===== config.mk =====
export PLATFORM = ihp-sg13g2
export DESIGN_NAME = expr_recognizer
export DESIGN_NICKNAME = d
export VERILOG_FILES = /design/src/rtl/expr_recognizer.sv
export SDC_FILE = /design/constraint.sdc
export NUM_CORES = 1
export LEC_CHECK = 0
export BUFFER_PORTS_ARGS = -buffer_cell sg13g2_buf_2
export CAP_MARGIN = 15
export CORE_MARGIN = 18
export CORE_UTILIZATION = 35
export CTS_CLUSTER_DIAMETER = 40
export DETAILED_ROUTE_END_ITERATION = 10
export PLACE_DENSITY = 0.66
export RECOVER_POWER = 50
export SLEW_MARGIN = 30
export SYNTH_ARGS = -nofsm -noshare
export SYNTH_HDL_FRONTEND = slang
export SYNTH_SLANG_ARGS = --single-unit
export TNS_END_PERCENT = 20

===== constraint.sdc =====
create_clock -name clk -period 1.2 [get_ports clk]
set_input_delay 0 -clock clk [delete_from_list [all_inputs] [get_ports clk]]
set_output_delay 0 -clock clk [all_outputs]
set_load 0.02 [all_outputs]

===== src/rtl/expr_recognizer.sv =====
// Streaming recognizer for integer arithmetic expressions, one ASCII character per valid cycle.
// Define EXPR_PAREN_EN to enable parenthesis support; otherwise '(' and ')' are syntax errors.
module expr_recognizer #(
  parameter int MAX_DIGITS = 4,
  parameter int MAX_DEPTH  = 7
) (
  input  logic       clk,
  input  logic       clr,
  input  logic [7:0] in,
  input  logic       in_valid,
  output logic       out,
  output logic       err,
  output logic [3:0] depth,
  output logic [7:0] num_cnt
);

  // state | meaning
  // START | nothing accepted since reset
  // NUM   | inside an operand
  // OP    | after an operator or '(' ; operand expected
  // CLOSE | after ')'
  // ERR   | syntax error seen, absorbing until reset
  typedef enum logic [2:0] {START, NUM, OP, CLOSE, ERR} state_t;

  localparam logic [3:0] MAX_DIGITS_L = 4'(MAX_DIGITS);
  localparam logic [3:0] MAX_DEPTH_L  = 4'(MAX_DEPTH);

  state_t     state, state_nx;
  logic [3:0] dig_cnt, dig_cnt_nx;
  logic [3:0] depth_q, depth_nx;
  logic [7:0] num_cnt_q, num_cnt_nx;
  logic       out_q, out_nx;
  logic       is_digit, is_op, is_open, is_close;

  always_comb begin
    is_digit = (in >= 8'h30) && (in <= 8'h39);
    is_op    = (in == 8'h2B) || (in == 8'h2D) || (in == 8'h2A) || (in == 8'h2F);
`ifdef EXPR_PAREN_EN
    is_open  = (in == 8'h28);
    is_close = (in == 8'h29);
`else
    is_open  = 1'b0;
    is_close = 1'b0;
`endif
  end

  always_ff @(posedge clk or negedge clr) begin
    if (!clr) begin
      state     <= START;
      dig_cnt   <= 4'd0;
      depth_q   <= 4'd0;
      num_cnt_q <= 8'd0;
      out_q     <= 1'b0;
    end else begin
      state     <= state_nx;
      dig_cnt   <= dig_cnt_nx;
      depth_q   <= depth_nx;
      num_cnt_q <= num_cnt_nx;
      out_q     <= out_nx;
    end
  end

  always_comb begin
    state_nx   = state;
    dig_cnt_nx = dig_cnt;
    depth_nx   = depth_q;
    num_cnt_nx = num_cnt_q;
    out_nx     = out_q;
    if (in_valid && (state != ERR)) begin
      case (state)
        START, OP: begin
          if (is_digit) begin
            state_nx   = NUM;
            dig_cnt_nx = 4'd1;
            if (num_cnt_q != 8'hFF) num_cnt_nx = num_cnt_q + 8'd1;
          end else if (is_open && (depth_q < MAX_DEPTH_L)) begin
            depth_nx = depth_q + 4'd1;
            state_nx = OP;
          end else begin
            state_nx = ERR;
          end
        end
        NUM: begin
          if (is_digit) begin
            if (dig_cnt < MAX_DIGITS_L) dig_cnt_nx = dig_cnt + 4'd1;
            else state_nx = ERR;
          end else if (is_op) begin
            state_nx = OP;
          end else if (is_close && (depth_q != 4'd0)) begin
            depth_nx = depth_q - 4'd1;
            state_nx = CLOSE;
          end else begin
            state_nx = ERR;
          end
        end
        CLOSE: begin
          if (is_op) begin
            state_nx = OP;
          end else if (is_close && (depth_q != 4'd0)) begin
            depth_nx = depth_q - 4'd1;
          end else begin
            state_nx = ERR;
          end
        end
        default: state_nx = ERR;
      endcase
      // depth_nx/num_cnt_nx are untouched on every path into ERR, so they freeze there
      out_nx = ((state_nx == NUM) || (state_nx == CLOSE)) && (depth_nx == 4'd0);
    end
  end

  assign out     = out_q;
  assign err     = (state == ERR);
  assign depth   = depth_q;
  assign num_cnt = num_cnt_q;

endmodule


# ---- After elaboration in Yosys (flattened, before gate mapping)
# Index checks and enable logic that the tools add are counted.
dict set report classes {
  n_addsub 2
  n_lt_le_gt_ge 3
  eq_ne 15
  n_mux 11
  reduce_logical 13
}
# cell count
set ops {}
lappend ops {{equality test 8 x 6 -> 1 bit, second input constant} 4}
lappend ops {{two-way mux 4 bit} 4}
lappend ops {{two-way mux 3 bit} 5}
lappend ops {{equality test 3 x 2 -> 1 bit, second input constant} 3}
lappend ops {{one-hot mux 3 bit (3 select lines)} 1}
lappend ops {{adder 8 x 1 -> 8 bit, second input constant} 1}
lappend ops {{greater-or-equal comparator 8 x 6 -> 1 bit, second input constant} 1}
lappend ops {{less-or-equal comparator 8 x 6 -> 1 bit, second input constant} 1}
lappend ops {{inequality test 8 bit, second input constant} 1}
lappend ops {{one-hot mux 4 bit (2 select lines)} 1}
lappend ops {{equality test 3 x 1 -> 1 bit, second input constant} 2}
lappend ops {{inequality test 2 bit, second input constant} 3}
lappend ops {{AND reduction 5 bit} 1}
lappend ops {{adder 4 x 1 -> 4 bit, second input constant} 1}
lappend ops {{logical NOT 4 bit} 1}
lappend ops {{logical OR 1 bit} 4}
lappend ops {{< comparator 4 x 3 -> 1 bit, second input constant} 1}
lappend ops {{AND reduction 4 bit} 1}
lappend ops {{equality test 3 bit, second input constant} 1}
lappend ops {{logical AND 1 bit} 3}
lappend ops {{logical NOT 3 bit} 1}
lappend ops {{inequality test 3 bit, second input constant} 1}
lappend ops {{nonzero test 2 bit} 1}
lappend ops {{OR reduction 2 bit} 1}
dict set report word_totals {
  register_bits 20
  input_bits 11
  output_inout_bits 14
  elab_cells 49
}

# ---- Logic depth before layout (Yosys ltp)
# Gate-level depths: netlist of the first run.
dict set report depth {
  ltp_word 11
  ltp_mapped 5
  ltp_nobuf 5
}

# ---- Least setup slack after synthesis of the first run
# No wires, ideal clock.
dict set report synth_path {
  path_type {register to register}
  start {reg num_cnt_q[2] (netlist: num_cnt[2])}
  end {reg num_cnt_q[5] (netlist: num_cnt[5])}
  setup_time_ps 126
  t_arrival_ps 869
  required_time_ps 1074
  setup_slack_ps 204
  path_stages_with_launch 6
  synth_period_minus_slack_ps 996
  path_cell_list {dfrbpq_1 and4_1 nand4_1 nand3b_1 nor2_1 xor2_1}
}
dict set report synth_between {
  elab_chain_cells 2
  elab_cells_between_ends 3
  classes_between {1 x add/sub; 1 x eq/ne; 1 x reduce/logical}
}
# element line
set synth_rtl {}
lappend synth_rtl {{start: declaration} 31} ;# logic [7:0] num_cnt_q, num_cnt_nx;
lappend synth_rtl {{start signal: assignment} 58} ;# num_cnt_q <= num_cnt_nx;
lappend synth_rtl {{branches (longest 2 deep; another with adder 8 x 1 -> 8 bit)} n/a}
# Several ways; the timed one is not identified.
# A chain may end at the register's enable or synchronous reset.

# ---- Final worst setup path of the first run
# Same ends and word-level chain as after synthesis.

==> Flow_metrics.wiki, run 1 <==
{| class="wikitable"
! Metric !! Value
|-
| Type of the tightest min-delay check || in2reg
|-
| Pins over their fanout limit || 0
|-
| Post-route clock skew || around 7.6 ps
|-
| Worst R2R Setup Slack || 140 ps
|-
| Count of inserted antenna diode cells || 0
|-
| Fraction of power spent switching nets || 0.1473
|-
| Cell count after placement || just over 100
|-
| Starting density of the core || 0.3648
|-
| FMAX || between 0.9 and 1 GHz
|-
| Routed wirelength normalized by instance count || 22.68 um
|-
| Static leakage || approximately 140 nW
|-
| Core footprint || roughly 0.0037 mm2
|-
| Share of layout cells above drive strength 1 || 0.1927
|-
| Maximum fanout count along the critical path || 5
|-
| Power Internal || 752.5 uW
|-
| Synthesis Warnings || 1
|-
| Metal2 GRT Util || 0.1042
|-
| Clock Tree Root || buf_2
|-
| Actual slew at the worst max-slew pin || ~280 ps
|-
| Final setup violation count || 0
|-
| Final std cells w/o fill || 109
|-
| Yosys top cell area share || 0.5379
|-
| Power Density || roughly 550 mW/mm2
|-
| Clock insertion delay at the later pin of the skew report || 190 ps
|-
| Post-Syn Area || between 0.001 and 0.0015 mm2
|-
| Worst Path Arrival || between 1000 and 1500 ps
|-
| Vias in the first global route || about 650
|-
| Post-detailed-placement half-perimeter wirelength || 1.988 mm
|-
| Unique cell type count in the Yosys netlist || 24
|-
| Setup fix buffers added after clock tree synthesis || 0
|-
| Sum of negative setup slack || 0 ps
|-
| Sw power || between 100 and 150 uW
|-
| Row cnt || 16
|-
| VDD IR-drop max || 1.938 mV
|-
| Synthesized area per cell || 17.08 um2
|-
| I/O pin total || 25
|-
| Type of the worst setup path || reg2reg
|-
| Most common flop cell mapped by yosys || dfrbpq_1
|-
| Vertical extent of the die || between 90 and 100 um
|-
| Register area share after synthesis || 0.5379
|-
| Antenna Violating Nets Remaining || 0
|-
| Total global routing track utilization || 0.03961
|-
| Number of antenna violations at the first check in global routing || 0
|-
| Total die area || between 0.009 and 0.01 mm2
|-
| Worst Reg2Reg Path Length in Cells || 5
|-
| Start point of the worst hold path || in_valid
|-
| Slew margin rel. || 0.8900
|-
| Routed WL || 2.472 mm
|-
| Weighted congestion reported at the end of routability-driven placement || between 0.5 and 0.6
|-
| Pins Over Slew Limit || 0
|-
| Worst r2r dst || num_cnt[5]$_DFFE_PN0P_
|-
| Hold-fix buffers at CTS || 0
|-
| 1st-pass router iterations || 4
|-
| Pin count of the biggest net entering global routing || 9
|-
| Launch point of the worst reg-to-reg path || num_cnt[2]$_DFFE_PN0P_
|-
| Number of gates resized after cts || 0
|-
| Depth of the CTS H-tree || 2
|-
| Routed via count divided by cell count || 5.596
|-
| Detailed-route DRC error count || 0
|-
| Gr busiest metal || Metal2
|-
| Cell taking the most area after synthesis || dfrbpq_1
|-
| Clk pwr share || 0.221
|-
| Global Route Metal3 Usage || 0.06007
|-
| Worst Setup Start Kind || register
|-
| Worst Path Required || approximately 1300 ps
|-
| FF+latch count, synth || 15
|-
| Outcome || finished clean
|-
| Number of stages on the worst hold path || 3
|-
| Number of vias after detailed routing || 610
|-
| Port bufs || 20
|-
| Most area-consuming cells after synthesis || dfrbpq_1 54%, xor2_1 4.2%, mux2_1 4.0%
|-
| Hold path endpoint || state[2]$_DFFE_PN0P_
|-
| Overflow left after global routing || 0
|-
| Number of instances in the synthesized netlist || 80
|-
| Combinational fraction of design power || 0.037
|-
| Share of the clock period used by the worst path after layout || 0.8836
|-
| CTS max path bufs || 2
|-
| Die outline width || 98.48 um
|-
| Hold violation count in the final report || 0
|-
| Post-layout net count || approximately 120
|-
| Area added between synthesis and finish || 17.80%
|-
| Clock buffers created by TritonCTS || 5
|-
| Total clock sinks || 15
|-
| Count of maximum capacitance violations || 0
|-
| Final period demand of the worst path || 1060 ps
|-
| Tapcells inserted || 0
|-
| Critical Path Sink Type || register
|-
| Clk pin slew, worst setup/hold paths || ~50 ps
|-
| Unrepaired setup endpoints after global routing || no
|-
| Fill cell count || roughly 250
|-
| Relative contribution of sequential cells to total power || 0.742
|-
| Metal4 GRT Util || 0
|-
| Wire length of the first global-routing pass || slightly below 4 mm
|-
| Clock tree from TritonCTS || done
|-
| Drt first-iter violations || 26
|}
-- cell families (layout without fill, tap and decap cells) --
group / count (synthesis) / count (layout) / share of synthesized area
compound gates: 8 / 8 / 0.05442
xor+xnor: 6 / 6 / 0.06375
buf+inv: 11 / 37 / 0.04914
flops: 15 / 15 / 0.5379
mux: 3 / 3 / 0.03984
other cells: 1 / 4 / 0.005312
simple gates: 36 / 36 / 0.2497
-- through the flow --
step | total power [mW] | area (um2) | utilization | hold slack (ps) | worst slack, ps
2_1_floorplan | 0.6787 | 1388 | - | 97.01 | 204.5
3_3_place_gp | 0.6958 | 1569 | 0.4191 | 217.1 | 132.8
3_5_place_dp | 0.6965 | 1569 | 0.4191 | 219.2 | 113.7
4_1_cts | 0.8885 | 1620 | 0.4327 | 21.84 | 129.0
5_1_grt | 0.9133 | 1609 | 0.4297 | 11.36 | 56.23
6_report | 0.8827 | 1609 | 0.4297 | 29.12 | 139.7
-- power by group through the flow --
stage	logic (mW)	clock network (mW)	registers, mW
after floorplan	0.0142	0	0.665
after global placement	0.0316	0	0.664
after detailed placement	0.0323	0	0.664
after CTS	0.0324	0.201	0.655
after global routing	0.0356	0.224	0.654
final	0.0325	0.195	0.655
-- cell usage after synthesis (2+ instances only) --
cell / count
dfrbpq_1: 15
inv_1: 7
nor2_1: 7
nand2b_1: 5
nor2b_1: 5
buf_1: 4
nand4_1: 4
nor3_1: 4
o21ai_1: 4
xor2_1: 4
a21oi_1: 3
mux2_1: 3
nand2_1: 2
nand3_1: 2
xnor2_1: 2
-- worst max-delay path: stages, from the launching register on --
cell and delay [ps]:
dfrbpq_1 220, and4_1 220, nand4_1 170, nand3b_1 160, nor2_1 70, xor2_1 100
-- worst max-delay path by stage --
stage / start / endpoint / slack (ps)
floorplan: num_cnt[2]$_DFFE_PN0P_ / num_cnt[5]$_DFFE_PN0P_ / 200
global placement: in[2] / num_cnt[3]$_DFFE_PN0P_ / 130
detailed placement: in[2] / num_cnt[2]$_DFFE_PN0P_ / 110
CTS: num_cnt[2]$_DFFE_PN0P_ / num_cnt[5]$_DFFE_PN0P_ / 130
global route: state[2]$_DFFE_PN0P_ / num_cnt[6]$_DFFE_PN0P_ / 60
finish: num_cnt[2]$_DFFE_PN0P_ / num_cnt[5]$_DFFE_PN0P_ / 140
-- area by class of cell --
class,instances,area (um2),share of cell area
Multi-Input combinational cell,53,557.0,0.3461
Tie cell,4,29.03,0.01804
Inverter,7,38.10,0.02368
Clock inverter,1,5.443,0.003382
Sequential cell,15,734.8,0.4566
Clock buffer,5,45.36,0.02818
Timing Repair Buffer,24,199.6,0.1240
-- registers in the layout (all words and copies together), names as in the netlist --
| signal | flops |
|---|---|
| num_cnt | 8 |
| dig_cnt | 4 |
| state | 2 |
| out | 1 |
-- metal layers --
metal	vias to the layer above	routed length, um
Metal2	275	1404
Metal5	-	0
Metal4	0	13
Metal1	329	-
Metal3	6	1055
-- cell usage in the layout, fill, tap and decap left out, types with 3 or more instances in the layout --
| master | count |
|---|---|
| buf_2 | 19 |
| dfrbpq_1 | 15 |
| buf_1 | 10 |
| inv_1 | 8 |
| nor2_1 | 7 |
| nand2b_1 | 5 |
| nor2b_1 | 5 |
| nor3_1 | 4 |
| o21ai_1 | 4 |
| nand4_1 | 4 |
| xor2_1 | 4 |
| tielo | 4 |
| a21oi_1 | 3 |
| mux2_1 | 3 |
Note: power is estimated with default switching activity, not from simulation.
==> run 2, diff against run 1 <==
--- a/config.mk
+++ b/config.mk
@@ -11,7 +11,7 @@
 export CORE_UTILIZATION = 35
 export CTS_CLUSTER_DIAMETER = 40
 export DETAILED_ROUTE_END_ITERATION = 10
-export PLACE_DENSITY = 0.66
+export PLACE_DENSITY = 0.59
 export RECOVER_POWER = 50
 export SLEW_MARGIN = 30
 export SYNTH_ARGS = -nofsm -noshare
==> constraint.sdc (replaced) <==
create_clock -name clk -period 1.16 [get_ports clk]
set_input_delay 0 -clock clk [delete_from_list [all_inputs] [get_ports clk]]
set_output_delay 0 -clock clk [all_outputs]
set_load 0.02 [all_outputs]
==> run 2 against run 1 <==
  * Critical path depth is the same
  * Register-to-register slack got worse by 40 ps
  * First-iteration DRC count grew 38%
  * Via count decreased by 4.4%
  * Power grew 2.9%
  * Maximum frequency is 0.16% higher
  * Combinational power rose by 3%
  * Die area did not move
  * Design area up 0.45%
  * Routed wire length fell by 4.9%
  * Hold slack gained 17 ps
  * Core utilization grew 0.19 points
  * Critical path type unchanged
  * Largest power group unchanged
==> Flow_metrics.wiki, run 2 (synthesis results as in run 1) <==
{| class="wikitable"
! Metric !! Value
|-
| Starting density of the core || 0.3648
|-
| Row cnt || 16
|-
| Pins Over Slew Limit || 0
|-
| Final period demand of the worst path || around 1100 ps
|-
| Unrepaired setup endpoints after global routing || no
|-
| Maximum fanout count along the critical path || 5
|-
| Port bufs || 20
|-
| Count of inserted antenna diode cells || 0
|-
| Static leakage || around 140 nW
|-
| Total clock sinks || 15
|-
| VDD IR-drop max || ~1.5 mV
|-
| Actual slew at the worst max-slew pin || about 250 ps
|-
| FMAX || 0.9446 GHz
|-
| Vias in the first global route || between 600 and 700
|-
| Post-route clock skew || 1.398 ps
|-
| Clock buffers created by TritonCTS || 5
|-
| Total global routing track utilization || 0.03916
|-
| Type of the tightest min-delay check || in2reg
|-
| Hold WS || between 40 and 50 ps
|-
| Final setup violation count || 0
|-
| Clock insertion delay at the later pin of the skew report || between 150 and 200 ps
|-
| Largest register FFs || 8
|-
| Sum of negative setup slack || 0 ps
|-
| Clk pin slew, worst setup/hold paths || about 50 ps
|-
| Tapcells inserted || 0
|-
| Overflow left after global routing || 0
|-
| Depth of the CTS H-tree || 2
|-
| Power Density || approximately 560 mW/mm2
|-
| Area added between synthesis and finish || 18.33%
|-
| Count of maximum capacitance violations || 0
|-
| Antenna Violating Nets Remaining || 0
|-
| CTS max path bufs || 2
|-
| 1st-pass router iterations || 4
|-
| Wire length of the first global-routing pass || 3.909 mm
|-
| Slew margin rel. || 0.9015
|-
| Number of antenna violations at the first check in global routing || 0
|-
| Outcome || finished clean
|-
| Routed via count divided by cell count || 5.300
|-
| Total die area || 0.009698 mm2
|-
| Number of vias after detailed routing || between 500 and 600
|-
| Worst Reg2Reg Path Length in Cells || 5
|-
| Weighted congestion reported at the end of routability-driven placement || ~0.47
|-
| Setup fix buffers added after clock tree synthesis || 0
|-
| Hold violation count in the final report || 0
|-
| Number of gates resized after cts || 0
|-
| Worst Path Required || 1210 ps
|-
| Vertical extent of the die || between 90 and 100 um
|-
| Routed WL || 2.350 mm
|-
| Drt first-iter violations || 36
|-
| Worst Path Arrival || approximately 1100 ps
|-
| Die outline width || between 90 and 100 um
|-
| Type of the worst setup path || reg2reg
|-
| Share of the clock period used by the worst path after layout || 0.9126
|-
| Most frequent standard cell in the layout excluding fill and tap cells || buf_2
|-
| Clock Tree Root || buf_2
|-
| Routed wirelength normalized by instance count || approximately 21 um
|-
| Post-layout net count || 122
|-
| Pin count of the biggest net entering global routing || 9
|-
| I/O pin total || 25
|-
| Core footprint || around 0.0037 mm2
|-
| Share of layout cells above drive strength 1 || 0.1909
|-
| Top library cells by usage in the layout, fill and taps aside || 19 x buf_2, 15 x dfrbpq_1, 11 x buf_1
|-
| Number of stages on the worst hold path || 3
|-
| Post-detailed-placement half-perimeter wirelength || 1.904 mm
|-
| Critical Path Sink Type || register
|-
| Detailed-route DRC error count || 0
|-
| Pins over their fanout limit || 0
|-
| Hold-fix buffers at CTS || 0
|-
| Worst Setup Start Kind || register
|-
| Clock tree from TritonCTS || done
|}
-- run 2: final cells by class --
cell class | count | area (um2)
clock buffer | 5 | 45.36
clock inverter | 1 | 5.443
fill | 240 | 2128
timing repair buffer | 25 | 206.8
inverter | 7 | 38.10
sequential | 15 | 734.8
tie | 4 | 29.03
multi-input combinational | 53 | 557.0
-- run 2: critical path, cell delays in order, from the launching register on --
cell and delay [ps]:
dfrbpq_1 230, and4_1 200, nand4_1 160, nand3b_1 170, nor2_1 80, xor2_1 100
-- run 2: final timing paths --
path	endpoint	slack [ps]	start
setup / recovery	num_cnt[5]$_DFFE_PN0P_	100	num_cnt[0]$_DFFE_PN0P_
hold / removal	state[2]$_DFFE_PN0P_	50	in_valid
setup reg to reg	num_cnt[5]$_DFFE_PN0P_	100	num_cnt[0]$_DFFE_PN0P_
hold reg to reg	dig_cnt[3]$_DFFE_PN0P_	280	dig_cnt[3]$_DFFE_PN0P_
max in group asynchronous	dig_cnt[1]$_DFFE_PN0P_	710	clr
min in group asynchronous	num_cnt[7]$_DFFE_PN0P_	160	clr
-- run 2: per-layer routing --
metal / global-route usage / routed length, um
Metal2: 0.1073 / 1430
Metal3: 0.05622 / 901
Metal4: 0 / 18
Metal5: 0 / 0
-- run 2: metrics by stage --
| stage | util | setup slack (ps) | instances | total power [mW] | cell area, um2 |
|---|---|---|---|---|---|
| 2_1_floorplan | - | 164.5 | 83 | 0.7021 | 1388 |
| 3_3_place_gp | 0.4191 | 120.1 | 103 | 0.7200 | 1569 |
| 3_5_place_dp | 0.4191 | 99.92 | 103 | 0.7206 | 1569 |
| 4_1_cts | 0.4327 | 85.83 | 109 | 0.9120 | 1620 |
| 5_1_grt | 0.4317 | 7.102 | 110 | 0.9408 | 1617 |
| 6_report | 0.4317 | 101.4 | 110 | 0.9085 | 1617 |
-- run 2: power by group --
group          switching (mW)  internal, mW
sequential           0.000373         0.678
combinational          0.0198        0.0135
clock                   0.109        0.0876
total                   0.130         0.779
